[config.mk]
export PLATFORM = asap7
export DESIGN_NAME = mips_control_muldiv_sequencer
export DESIGN_NICKNAME = d
export VERILOG_FILES = /design/src/rtl/mips_control_muldiv_sequencer_pkg.sv /design/src/rtl/mips_control_muldiv_step.sv /design/src/rtl/mips_control_muldiv_sequencer.sv
export SDC_FILE = /design/constraint.sdc
export NUM_CORES = 1
export LEC_CHECK = 0
export ABC_CLOCK_PERIOD_IN_PS = 340
export BUFFER_PORTS_ARGS = -buffer_cell BUFx2_ASAP7_75t_R
export CORE_UTILIZATION = 56
export CORNER = BC
export DETAILED_ROUTE_END_ITERATION = 8
export GPL_TIMING_DRIVEN = 0
export HOLD_SLACK_MARGIN = 12.0
export PLACE_DENSITY_LB_ADDON = 0.15
export SETUP_SLACK_MARGIN = 30.0
export SLEW_MARGIN = 20
export SYNTH_ARGS = -nofsm -noshare
export SYNTH_HDL_FRONTEND = slang
export SYNTH_SLANG_ARGS = --single-unit
[constraint.sdc]
# times in ps, capacitances in fF
create_clock -name clock -period 340 [get_ports clock]
set_input_delay 0 -clock clock [delete_from_list [all_inputs] [get_ports clock]]
set_output_delay 0 -clock clock [all_outputs]
set_load 1 [all_outputs]
[src/rtl/mips_control_muldiv_sequencer_pkg.sv]
`default_nettype none
// ============================================================================
// Module : mips_control_muldiv_sequencer_pkg
// Brief  : Shared types and constants for the HI/LO multiply/divide
//          sequencer: operation codes, operation type, FSM state codes and
//          an operation-class helper.
// Rev    : 1.0  initial release
// ============================================================================
package mips_control_muldiv_sequencer_pkg;

    // Operation code carried from decode/control into the HI/LO unit.
    localparam int OP_W = 3;
    typedef logic [OP_W-1:0] muldiv_op_t;

    localparam muldiv_op_t c_op_none  = 3'd0;
    localparam muldiv_op_t c_op_mult  = 3'd1;
    localparam muldiv_op_t c_op_multu = 3'd2;
    localparam muldiv_op_t c_op_div   = 3'd3;
    localparam muldiv_op_t c_op_divu  = 3'd4;
    localparam muldiv_op_t c_op_mthi  = 3'd5;
    localparam muldiv_op_t c_op_mtlo  = 3'd6;
    // Code 7 is reserved and behaves exactly like c_op_none.

    // Sequencer FSM states.
    localparam logic [1:0] c_st_idle = 2'd0;
    localparam logic [1:0] c_st_run  = 2'd1;
    localparam logic [1:0] c_st_fix  = 2'd2;

    // True for the four operations that occupy the iterative datapath.
    function automatic logic op_is_muldiv(input muldiv_op_t code);
        return (code == c_op_mult) || (code == c_op_multu) ||
               (code == c_op_div)  || (code == c_op_divu);
    endfunction

    // True for any operation that wants the HI/LO resource this cycle.
    function automatic logic op_is_active(input muldiv_op_t code);
        return (code != c_op_none) && (code != 3'd7);
    endfunction

endpackage
`default_nettype wire

[src/rtl/mips_control_muldiv_step.sv]
`default_nettype none
// ============================================================================
// Module : mips_control_muldiv_step
// Brief  : One radix-2 iteration on the {acc, q} register pair (purely
//          combinational).
//          Multiply : if q[0], acc += m; then shift the 2W-bit {carry,acc,q}
//                     right by one.
//          Divide   : shift {acc,q} left by one, trial-subtract m from the
//                     upper half, keep the difference and set the quotient
//                     bit when it does not go negative (restoring divide).
// Ports  : is_div   in   1      select divide iteration (else multiply)
//          acc      in   WIDTH  upper half (partial product / remainder)
//          q        in   WIDTH  lower half (multiplier / dividend->quotient)
//          m        in   WIDTH  multiplicand / divisor
//          acc_next out  WIDTH  upper half after this iteration
//          q_next   out  WIDTH  lower half after this iteration
// Rev    : 1.0  initial release
// ============================================================================
module mips_control_muldiv_step #(
    parameter int WIDTH = 32
) (
    input  logic             is_div,
    input  logic [WIDTH-1:0] acc,
    input  logic [WIDTH-1:0] q,
    input  logic [WIDTH-1:0] m,
    output logic [WIDTH-1:0] acc_next,
    output logic [WIDTH-1:0] q_next
);

    logic [WIDTH:0]   w_sum;
    logic [WIDTH:0]   w_add;
    logic [WIDTH:0]   w_shl;
    logic             w_ge;
    logic [WIDTH-1:0] w_diff;

    // Multiply: keep the carry so the right shift does not lose it.
    assign w_sum = {1'b0, acc} + {1'b0, m};
    assign w_add = q[0] ? w_sum : {1'b0, acc};

    // Divide: the shifted partial remainder is one bit wider than m. Since
    // the remainder always stays below m, a successful trial subtraction
    // fits back into WIDTH bits, so a WIDTH-bit difference is exact.
    assign w_shl  = {acc, q[WIDTH-1]};
    assign w_ge   = (w_shl >= {1'b0, m});
    assign w_diff = w_shl[WIDTH-1:0] - m;

    always_comb begin
        acc_next = {w_add[WIDTH:1]};
        q_next   = {w_add[0], q[WIDTH-1:1]};
        if (is_div) begin
            if (w_ge) begin
                acc_next = w_diff;
                q_next   = {q[WIDTH-2:0], 1'b1};
            end else begin
                acc_next = w_shl[WIDTH-1:0];
                q_next   = {q[WIDTH-2:0], 1'b0};
            end
        end
    end

endmodule
`default_nettype wire

[src/rtl/mips_control_muldiv_sequencer.sv]
`default_nettype none
// ============================================================================
// Module : mips_control_muldiv_sequencer
// Brief  : Multi-cycle controller for the MIPS HI/LO resource. Accepts one
//          MULT/MULTU/DIV/DIVU at a time, iterates WIDTH cycles on a shared
//          add-shift / restore-subtract step, applies sign correction and
//          writes HI/LO. MTHI/MTLO write directly while idle. Produces the
//          pipeline stall for MFHI/MFLO readers and for new producers.
// Ports  : clock   in   1      clock, all state changes on posedge
//          reset   in   1      synchronous active-high reset
//          op      in   3      operation code (see package)
//          rs      in   WIDTH  multiplicand / dividend / MTHI-MTLO source
//          rt      in   WIDTH  multiplier / divisor
//          readHi  in   1      EX holds MFHI this cycle
//          readLo  in   1      EX holds MFLO this cycle
//          flush   in   1      squash the in-flight operation
//          busy    out  1      sequencer not idle
//          stall   out  1      hold EX and earlier stages this cycle
//          done    out  1      HI/LO take a mul/div result at the next edge
//          hi      out  WIDTH  HI register
//          lo      out  WIDTH  LO register
// Rev    : 1.0  initial release
// ============================================================================
module mips_control_muldiv_sequencer
    import mips_control_muldiv_sequencer_pkg::*;
#(
    parameter int WIDTH = 32
) (
    input  logic             clock,
    input  logic             reset,
    input  logic [2:0]       op,
    input  logic [WIDTH-1:0] rs,
    input  logic [WIDTH-1:0] rt,
    input  logic             readHi,
    input  logic             readLo,
    input  logic             flush,
    output logic             busy,
    output logic             stall,
    output logic             done,
    output logic [WIDTH-1:0] hi,
    output logic [WIDTH-1:0] lo
);

    localparam int CNT_W = (WIDTH > 1) ? $clog2(WIDTH) : 1;
    localparam logic [CNT_W-1:0] c_count_init = CNT_W'(WIDTH - 1);

    // ------------------------------------------------------------------
    // State
    // ------------------------------------------------------------------
    logic [1:0]       r_state;
    logic [CNT_W-1:0] r_count;
    logic [WIDTH-1:0] r_acc;
    logic [WIDTH-1:0] r_q;
    logic [WIDTH-1:0] r_m;
    logic             r_is_div;
    logic             r_neg_res;   // product / quotient must be negated
    logic             r_neg_rem;   // remainder must be negated
    logic [WIDTH-1:0] r_hi;
    logic [WIDTH-1:0] r_lo;

    // ------------------------------------------------------------------
    // Operation decode (only meaningful in IDLE)
    // ------------------------------------------------------------------
    muldiv_op_t       w_op;
    logic             w_signed;
    logic             w_div_op;
    logic             w_rs_neg;
    logic             w_rt_neg;
    logic [WIDTH-1:0] w_rs_mag;
    logic [WIDTH-1:0] w_rt_mag;
    logic             w_div_zero;
    logic             w_start;

    assign w_op       = op;
    assign w_signed   = (w_op == c_op_mult) || (w_op == c_op_div);
    assign w_div_op   = (w_op == c_op_div)  || (w_op == c_op_divu);
    assign w_rs_neg   = w_signed & rs[WIDTH-1];
    assign w_rt_neg   = w_signed & rt[WIDTH-1];
    // The magnitude of the most negative value is itself, which is the
    // correct unsigned magnitude.
    assign w_rs_mag   = w_rs_neg ? -rs : rs;
    assign w_rt_mag   = w_rt_neg ? -rt : rt;
    assign w_div_zero = w_div_op && (rt == '0);
    assign w_start    = (r_state == c_st_idle) && !flush && op_is_muldiv(w_op);

    // ------------------------------------------------------------------
    // Iteration datapath
    // ------------------------------------------------------------------
    logic [WIDTH-1:0] w_acc_next;
    logic [WIDTH-1:0] w_q_next;

    mips_control_muldiv_step #(
        .WIDTH    (WIDTH)
    ) u_step (
        .is_div   (r_is_div),
        .acc      (r_acc),
        .q        (r_q),
        .m        (r_m),
        .acc_next (w_acc_next),
        .q_next   (w_q_next)
    );

    // ------------------------------------------------------------------
    // Sign correction for the FIX cycle
    // ------------------------------------------------------------------
    logic [2*WIDTH-1:0] w_prod;
    logic [2*WIDTH-1:0] w_prod_fix;
    logic [WIDTH-1:0]   w_quo_fix;
    logic [WIDTH-1:0]   w_rem_fix;

    assign w_prod     = {r_acc, r_q};
    assign w_prod_fix = r_neg_res ? -w_prod : w_prod;
    assign w_quo_fix  = r_neg_res ? -r_q : r_q;
    assign w_rem_fix  = r_neg_rem ? -r_acc : r_acc;

    // ------------------------------------------------------------------
    // FSM, operand latches and HI/LO
    // ------------------------------------------------------------------
    always_ff @(posedge clock) begin
        if (reset) begin
            r_state   <= c_st_idle;
            r_count   <= '0;
            r_acc     <= '0;
            r_q       <= '0;
            r_m       <= '0;
            r_is_div  <= 1'b0;
            r_neg_res <= 1'b0;
            r_neg_rem <= 1'b0;
            r_hi      <= '0;
            r_lo      <= '0;
        end else begin
            case (r_state)
                c_st_idle: begin
                    if (w_start) begin
                        r_is_div <= w_div_op;
                        r_count  <= c_count_init;
                        if (w_div_zero) begin
                            // Divide by zero: preload the FIX result
                            // (HI = raw dividend, LO = all ones) with sign
                            // correction disabled, and skip RUN.
                            r_acc     <= rs;
                            r_q       <= '1;
                            r_m       <= '0;
                            r_neg_res <= 1'b0;
                            r_neg_rem <= 1'b0;
                            r_state   <= c_st_fix;
                        end else begin
                            r_acc     <= '0;
                            r_q       <= w_div_op ? w_rs_mag : w_rt_mag;
                            r_m       <= w_div_op ? w_rt_mag : w_rs_mag;
                            r_neg_res <= w_rs_neg ^ w_rt_neg;
                            r_neg_rem <= w_rs_neg;
                            r_state   <= c_st_run;
                        end
                    end else if (!flush) begin
                        if (w_op == c_op_mthi) begin
                            r_hi <= rs;
                        end
                        if (w_op == c_op_mtlo) begin
                            r_lo <= rs;
                        end
                    end
                end

                c_st_run: begin
                    if (flush) begin
                        r_state <= c_st_idle;
                    end else begin
                        r_acc   <= w_acc_next;
                        r_q     <= w_q_next;
                        r_count <= r_count - CNT_W'(1);
                        if (r_count == '0) begin
                            r_state <= c_st_fix;
                        end
                    end
                end

                c_st_fix: begin
                    if (!flush) begin
                        if (r_is_div) begin
                            r_hi <= w_rem_fix;
                            r_lo <= w_quo_fix;
                        end else begin
                            r_hi <= w_prod_fix[2*WIDTH-1:WIDTH];
                            r_lo <= w_prod_fix[WIDTH-1:0];
                        end
                    end
                    r_state <= c_st_idle;
                end

                default: begin
                    r_state <= c_st_idle;
                end
            endcase
        end
    end

    // ------------------------------------------------------------------
    // Outputs
    // ------------------------------------------------------------------
    assign busy  = (r_state != c_st_idle);
    // A squashed instruction must never hold the pipeline.
    assign stall = busy & ~flush & (readHi | readLo | op_is_active(w_op));
    assign done  = (r_state == c_st_fix) & ~flush;
    assign hi    = r_hi;
    assign lo    = r_lo;

endmodule
`default_nettype wire

==> run_results.csv, run 1 <==
group,metric,value,unit
timing,skew,14.6,ps
die,coreArea,493,µm²
finish,nets,2951,
clock_tree,cts.sinks,170,
timing,final_max_slew_viol_count,0,
critical_path,cp-start-kind,"flop",
synthesis,synth.top_cell.area_share,17.8,%
synthesis,synth_area_leaders,"DFFHQNx1, XNOR2x2, OA211x2",
global_route,track_usage,20.6,%
clock_tree,clockRootBuffer,"BUFx8",
clock_tree,worstSkewPairLatency,71,ps
hold_path,hold_path.class,"in2reg",
die,start_util,56.5,%
critical_path,worstPathMaxFanout,10,
clock_tree,cts_tree,"built",
critical_path,worstReg2RegStart,"r_m[17]",
drt,drc,0,
critical_path,rrSetupSlack,0.2,ps
drt,ant_nets,0,
clock_tree,cts_max_level,4,
timing,fmax,2.94,GHz
hold_path,whs_path_depth,6,
synthesis,yosys.area.top_type,"DFFHQNx1",
place,place_inst,2692,
place,dp_hpwl,7600,µm
finish,final_area,336,µm²
power,power_density,12100,mW/mm²
clock_tree,cts_buffers,17,
global_route,grt_max_degree,19,
synthesis,yosysSeqAreaShare,17.8,%
drt,drt_iter0_markers,705,
die,num_rows,82,
synthesis,synth_top_flop_cell,"DFFHQNx1",
die,die_h,24.3,µm
place,placed_cell_area,295,µm²
synthesis,ys_ff_latch,170,
hold_path,min_to,"r_neg_res",
timing,worst-slew-pin-transition,72.6,ps
drt,drt-pass1-iter-count,4,
synthesis,ys_async_sr_fraction,0,%
drt,routed_wl,10400,µm
timing,slew_headroom,77.3,%
synthesis,synth_most_common_cell,"AO21x1",
synthesis,syn_area,278,µm²
critical_path,cp.arrival,386,ps
synthesis,syn_inst,2395,
place,io_buffers,133,
timing,setup_viol,0,
hold_path,hp-start,"op[2]",
finish,antenna_cells,0,
critical_path,cp.required,386,ps
drt,vias,27400,
critical_path,worstSetupPathType,"reg2reg",
flow_run,max_cap_violations,0,
global_route,grt_pass1_wl,14400,µm
place,finalWeightedCongestion,0.709,
drt,vias_per_cell,8.97,
critical_path,r2r_end,"r_acc[23]",
critical_path,reg2regPathDepth,15,
timing,fin_crit,340,ps
global_route,grt_overflow,0,
finish,area_growth,20.8,%
power,fin_total_pwr,4.06,mW
timing,hold_slack,12.0,ps
clock_tree,clk_pin_slew,13,ps
timing,hold_viol_final,0,
timing,post-route-period-util,99.9,%
die,die_w,24.3,µm
clock_tree,clockBufferDepth,2,
timing,rsz0062_at_grt,"true",
synthesis,avgSynthCellArea,0.116,µm²
power,p_leak,252,nW
drt,routedWlPerCell,3.42,µm
die,die_area,590,µm²
critical_path,worstSetupEndpointType,"flop",
die,ios,139,
synthesis,synth_fp_nets,2469,
global_route,grt_pass1_vias,23800,
synthesis,synth_cell_type_count,41,
synthesis,yosys-top-cells-count,"AO21x1, BUFx2, XNOR2x2",
finish,drive_gt1_share,57.6,%
finish,fin_cells,3054,
power,ir_drop,5.93,mV
outcome,status,"finished clean",
synthesis,yosys_warnings,1,
-- repair_timing --
| item | 4_1_cts | 5_1_grt |
|---|---|---|
| gates resized for setup | 136 | 46 |
| hold buffers | 210 | 1 |
| endpoints found under the hold margin | 151 | 1 |
| gates cloned | 3 | 1 |
| pin swaps | 86 | 69 |
| setup endpoints to repair | 67 | 76 |
| setup buffers | 89 | 26 |
-- metrics by stage --
step           setup slack, ps  setup TNS (ps)  utilization, %
2_1_floorplan            -10.2           -62.0               -
3_3_place_gp             -46.4           -2165            60.0
3_5_place_dp             -48.1           -2352            60.0
4_1_cts                   5.61               0            67.5
5_1_grt                  -1.86           -4.18            68.3
6_report                 0.203               0            68.3
-- sequential cells by signal (all words and copies together), names as in the netlist --
signal	cells
r_m	32
r_is_div	1
r_neg_res	1
r_neg_rem	1
hi	32
r_state	2
lo	32
r_count	5
r_acc	32
r_q	32
-- cells by family after synthesis --
family          after synthesis  share of synthesized area, %
compound gates              808                          32.9
xor+xnor                    255                          14.7
fa+ha+maj                    43                          2.08
buf+inv                     378                          8.18
flops                       170                          17.8
simple gates                741                          24.4
-- cell usage in the layout, fill, tap and decap left out, types with 80 or more instances in the layout --
| master | Yosys | final |
|---|---|---|
| AND2x2 | 164 | 150 |
| AND3x1 | 85 | 80 |
| AO21x1 | 227 | 222 |
| BUFx2 | 206 | 490 |
| BUFx3 | 1 | 115 |
| DFFHQNx1 | 170 | 159 |
| INVx1 | 169 | 151 |
| NAND2x1 | 160 | 155 |
| OA211x2 | 185 | 185 |
| OA21x2 | 176 | 176 |
| OR3x1 | 95 | 94 |
| XNOR2x2 | 196 | 196 |
-- report_power, final --
part / internal, mW / leakage (nW) / switching, mW
combinational: 1.15 / 216 / 1.04
sequential: 0.840 / 28.1 / 0.0502
clock: 0.552 / 7.45 / 0.421
-- how the worst max path moves through the flow --
stage,cells past startpoint,from,endpoint
final,15,r_m[17],r_acc[23]
after global routing,14,r_acc[0],r_acc[23]
after CTS,14,r_acc[0],r_acc[23]
after detailed placement,14,rt[0],r_acc[23]
after global placement,14,rt[0],r_acc[23]
after floorplan,13,r_q[0],hi[28]
-- layout make-up --
type	instances	area (µm²)
multi-input combinational	1847	209
timing repair buffer	463	37.3
buffer	209	18.8
inverter	169	7.79
clock inverter	13	3.19
sequential	170	49.7
fill	2576	156
clock buffer	19	5.98
tap	164	4.78
-- worst max-delay path: stages, from the launching register on --
cell,delay (ps)
DFFHQNx1,40
BUFx6f,18
XNOR2x2,30
AND2x2,17
AND2x2,15
AND2x2,17
OA31x2,22
OA211x2,24
BUFx6f,15
NOR2x2,11
BUFx6f,17
BUFx4f,14
NOR3x1,9
OR4x1,26
OA211x2,28
AOI211x1,11
-- routing by layer --
| layer | wire (µm) | GRT usage, % |
|---|---|---|
| M7 | 41 | 0.883 |
| M6 | 40 | 0.307 |
| M5 | 659 | 8.45 |
| M4 | 2050 | 12.2 |
| M3 | 4730 | 39.9 |
| M2 | 2920 | 40.2 |
Note: power is estimated with default switching activity, not from simulation.
==> inputs of run 2 (changes only) <==
PLACE_DENSITY = 0.79   (was unset)
PLACE_DENSITY_LB_ADDON = unset   (was 0.15)
==> run_results.csv, run 2 (synthesized netlist as in run 1, its figures left out) <==
group,metric,value,unit
outcome,status,"finished clean",
timing,final_max_slew_viol_count,0,
clock_tree,cts_max_level,4,
die,ios,139,
timing,post-route-period-util,99.9,%
timing,rsz0062_at_grt,"true",
finish,antenna_cells,0,
finish,mostFrequentLayoutCell,"BUFx2",
critical_path,path_cells,"AND5x2 > AND5x2 > AND4x2 > AND4x2 > AND4x2 > AND4x1 > OR2x2 > BUFx6f > AO21x1 > XNOR2x2 > AO21x1 > OA211x2",
drt,drt_iter0_markers,824,
critical_path,cp.arrival,399,ps
finish,most-common-layout-cells,"BUFx2, AO21x1, XNOR2x2",
drt,drc,0,
clock_tree,cts_tree,"built",
clock_tree,cts.sinks,170,
timing,hold_slack,11.4,ps
place,placed_cell_area,295,µm²
clock_tree,cts_buffers,17,
timing,fin_crit,340,ps
drt,wl_m2,2750,µm
clock_tree,clockRootBuffer,"BUFx8",
timing,fin_tns_setup,0,ps
timing,slew_headroom,78.5,%
drt,routed_wl,10400,µm
finish,drive_gt1_share,57.7,%
critical_path,cp.required,399,ps
critical_path,crit_path_frequent_cell,"AND4x2",
critical_path,max_stage_delay,45,ps
finish,nets,2964,
drt,routedWlPerCell,3.39,µm
timing,hold_viol_final,0,
power,power_density,12000,mW/mm²
timing,setup_viol,0,
critical_path,worstSetupPathType,"reg2reg",
critical_path,worstSetupEndpointType,"flop",
drt,vias,27800,
power,ir_drop,5.49,mV
die,start_util,56.5,%
place,io_buffers,133,
place,dp_slack,-48.8,ps
power,p_leak,254,nW
global_route,grt_max_degree,18,
hold_path,hold_path.class,"in2reg",
die,die_area,590,µm²
drt,vias_per_cell,9.08,
timing,worst-slew-pin-transition,68.8,ps
critical_path,cp_slowest_cell,"DFFHQNx2",
global_route,grt_overflow,0,
place,finalWeightedCongestion,0.716,
drt,m4_length,2060,µm
global_route,grt_pass1_wl,14300,µm
flow_run,max_cap_violations,0,
place,dp_hpwl,7430,µm
critical_path,cp_num_buf_inv,1,
clock_tree,clk_pin_slew,13,ps
global_route,track_usage,20.3,%
die,die_w,24.3,µm
critical_path,worstPathMaxFanout,7,
die,die_h,24.3,µm
finish,fin_cells,3067,
drt,wl_m3,4770,µm
timing,fmax,2.94,GHz
finish,final_area,337,µm²
drt,ant_nets,0,
drt,drt-pass1-iter-count,7,
timing,timing.final.ws_setup,0.285,ps
global_route,grt_pass1_vias,23700,
die,coreArea,493,µm²
timing,skew,7.74,ps
finish,fin_util,68.3,%
critical_path,cp-start-kind,"flop",
die,num_rows,82,
clock_tree,clockBufferDepth,2,
power,fin_total_pwr,4.03,mW
place,place_inst,2692,
finish,area_growth,20.9,%
critical_path,cp_top_family,"simple AND/OR/NAND/NOR gates",
finish,nFillCells,2339,
clock_tree,worstSkewPairLatency,65,ps
## run 2: cell count changes in the layout (fill, tap and decap cells not counted), moves of 2 or more
cell	change
BUFx12f	-3
AND2x2	+5
INVx8	-2
NAND2x1	+3
AND2x4	-5
NAND2x2	-3
CKINVDCx8	-2
INVx6	+3
BUFx3	+10
BUFx2	-3
BUFx6f	+11
## run 2: repair_timing
item,4_1_cts,5_1_grt
endpoints found under the hold margin,157,1
setup buffers,99,38
gates resized for setup,143,43
hold buffers,202,1
pin swaps,73,97
endpoints found under the setup margin,66,75
cloned,1,2
## run 2: final timing paths
kind               start  endpoint  slack (ps)  cells after the start
setup reg to reg  r_q[3]    hi[28]         0.3                     12
setup / recovery  r_q[3]    hi[28]         0.3                     12
hold / removal     rs[9]    r_m[9]          11                      6
hold reg to reg   lo[11]    lo[11]          41                      1
## run 2: report_power, final
part | internal [mW] | switching (mW)
clock network | 0.566 | 0.390
logic | 1.14 | 1.04
registers | 0.840 | 0.0515
## run 2: layout make-up
| type | instances | area (µm²) | area share [%] |
|---|---|---|---|
| buffer | 209 | 19.0 | 5.65 |
| clock buffer | 22 | 6.40 | 1.90 |
| clock inverter | 10 | 2.19 | 0.650 |
| inverter | 169 | 7.81 | 2.32 |
| multi-input combinational | 1847 | 208 | 61.9 |
| sequential | 170 | 49.7 | 14.8 |
| tap | 164 | 4.78 | 1.42 |
| timing repair buffer | 476 | 38.3 | 11.4 |
## run 2: worst min-delay path: cells and delay by family
| family | cells | cell delay [ps] |
|---|---|---|
| compound gates | 2 | 26 |
| xor+xnor | 1 | 22 |
| buf+inv | 2 | 28 |
| simple gates | 1 | 6 |
## run 2: per-layer routing
| metal | up-vias | track usage [%] | share of wire (%) |
|---|---|---|---|
| M1 | 9493 | - | - |
| M2 | 14400 | 39.7 | 26 |
| M3 | 3218 | 40.1 | 46 |
| M4 | 674 | 10.9 | 20 |
| M5 | 89 | 8.23 | 6.5 |
| M6 | 16 | 0.381 | 1.0 |
| M7 | - | 0.560 | 0.36 |
==> inputs of run 3 (changes only) <==
CELL_PAD_IN_SITES_DETAIL_PLACEMENT = 1   (was unset)
CELL_PAD_IN_SITES_GLOBAL_PLACEMENT = 1   (was unset)
CORE_ASPECT_RATIO = 0.9   (was unset)
CORE_UTILIZATION = 44   (was 56)
PLACE_DENSITY = unset   (was 0.79)
PLACE_DENSITY_LB_ADDON = 0.1   (was unset)
REMOVE_ABC_BUFFERS = 1   (was unset)
==> run_results.csv, run 3 (synthesized netlist as in run 1, its figures left out) <==
group,metric,value,unit
drt,drc,0,
place,finalWeightedCongestion,0.611,
clock_tree,clockBufferDepth,2,
finish,fin_cells,3071,
critical_path,max_stage_delay,50,ps
critical_path,cp.arrival,421,ps
clock_tree,cts_max_level,4,
outcome,violations,"setup timing",
finish,nets,2911,
critical_path,r2r_end,"hi[22]",
flow_run,max_cap_violations,0,
timing,skew,7.19,ps
global_route,grt_max_degree,54,
finish,final_area,341,µm²
critical_path,worstReg2RegStart,"r_q[0]",
finish,drive_gt1_share,59.7,%
die,die_w,28.5,µm
power,power_frac_comb,52.1,%
drt,wl_m2,3790,µm
power,intPower,2.66,mW
timing,setup_viol,29,
place,place_inst,2564,
critical_path,cp_slowest_cell,"DFFHQNx3",
finish,area_growth,22.5,%
clock_tree,cts.sinks,170,
global_route,grt_overflow,0,
drt,highest_layer,"M6",
clock_tree,worstSkewPairLatency,65,ps
global_route,grt_pass1_wl,14300,µm
global_route,track_usage,15.7,%
finish,antenna_cells,0,
power,netSwitchingPower,1.45,mW
timing,worst-slew-pin-transition,222,ps
critical_path,crit_path_frequent_cell,"AND4x2",
critical_path,worstSetupPathType,"reg2reg",
hold_path,min_to,"r_m[12]",
die,ios,139,
timing,hold_slack,13.5,ps
timing,fin_crit,364,ps
finish,fin_util,54.3,%
drt,drt_iter0_markers,472,
timing,slew_headroom,30.5,%
critical_path,path_cells,"AND5x2 > AND5x2 > AND4x2 > AND4x2 > AND4x2 > BUFx3 > AO21x2 > OA211x2 > AO21x1 > XNOR2x2 > AO21x1 > OA211x2",
drt,wl_m3,5150,µm
place,io_buffers,138,
die,die_area,738,µm²
timing,fin_tns_setup,-300,ps
die,start_util,44.3,%
outcome,status,"complete, but fails checks",
power,ir_drop,6.61,mV
timing,hold_viol_final,0,
critical_path,reg2regPathDepth,12,
critical_path,worstSetupEndpointType,"flop",
timing,final_max_slew_viol_count,0,
place,placed_cell_area,286,µm²
critical_path,rrSetupSlack,-24,ps
drt,drt-pass1-iter-count,4,
drt,routedWlPerCell,3.30,µm
clock_tree,clockRootBuffer,"BUFx8",
drt,ant_nets,0,
drt,vias,26500,
drt,m4_length,1020,µm
drt,vias_per_cell,8.64,
timing,post-route-period-util,107,%
critical_path,cp-start-kind,"flop",
die,coreArea,629,µm²
hold_path,whs_path_depth,7,
die,die_h,25.9,µm
power,power_switching_share,35.3,%
global_route,grt_pass1_vias,22900,
clock_tree,cts_buffers,17,
finish,nFillCells,4569,
critical_path,cp.required,397,ps
power,p_leak,261,nW
place,dp_hpwl,6640,µm
hold_path,hp-start,"rt[12]",
drt,routed_wl,10100,µm
die,num_rows,88,
finish,most-common-layout-cells,"BUFx2, AO21x1, BUFx3",
timing,rsz0062_at_grt,"true",
power,seq_power_share,22.8,%
timing,timing.final.ws_setup,-24.1,ps
timing,fmax,2.75,GHz
hold_path,hold_path.class,"in2reg",
power,power_density,12000,mW/mm²
power,fin_total_pwr,4.11,mW
place,dp_slack,-137,ps
critical_path,worstPathMaxFanout,5,
clock_tree,clk_pin_slew,14,ps
finish,mostFrequentLayoutCell,"BUFx2",
power,p_clk_share,25.1,%
clock_tree,cts_tree,"built",
-- run 3: cell count changes in the layout (fill, tap and decap cells not counted), sizes merged --
cell and change:
BUF -58, OR2 +4, NOR2 +2, NOR3 +1, INV +1, CKINVDC -3
-- run 3: layout make-up --
cell class / instances / area (µm²) / area share [%]
sequential: 170 / 50.7 / 14.9
multi-input combinational: 1854 / 211 / 61.8
timing repair buffer: 625 / 56.6 / 16.6
clock buffer: 24 / 7.48 / 2.19
tap: 221 / 6.44 / 1.89
clock inverter: 8 / 0.948 / 0.278
inverter: 169 / 8.00 / 2.35
-- run 3: worst max path at each step --
| stage | start | endpoint | slack, ps | cells past startpoint |
|---|---|---|---|---|
| after floorplan | r_is_div | hi[29] | -242 | 9 |
| after global placement | r_is_div | hi[29] | -440 | 9 |
| after detailed placement | r_q[0] | hi[26] | -137 | 11 |
| after CTS | r_q[0] | hi[22] | -21 | 12 |
| after global routing | r_q[0] | hi[22] | -26 | 12 |
| final | r_q[0] | hi[22] | -24 | 12 |
-- run 3: per-layer routing --
layer,up-vias,global-route usage (%)
M4,156,3.39
M3,1802,33.8
M5,2,2.08
M2,15200,36.4
M7,-,0
M1,9393,-
M6,0,0
-- run 3: power groups by stage --
stage / clock network (mW) / logic, mW / registers [mW]
final: 1.03 / 2.14 / 0.937
after global routing: 1.06 / 2.19 / 0.940
after CTS: 1.03 / 2.07 / 0.937
after detailed placement: 0 / 1.66 / 1.03
after global placement: 0 / 1.68 / 1.04
after floorplan: 0 / 1.42 / 0.998
-- run 3: timing repair --
action                                  CTS  global route
hold buffers                            215             0
cloned                                    6             2
hold endpoints to repair                158             0
setup buffers                           218            34
endpoints found under the setup margin  165           139
resized for setup                       192            24
pin swaps                                98            82
-- run 3: worst max-delay path, delay by kind of cell (launching register included) --
kind,cells,cell delay (ps)
xor+xnor,1,25
compound gates,5,101
flops,1,50
simple gates,5,157
buf+inv,1,18
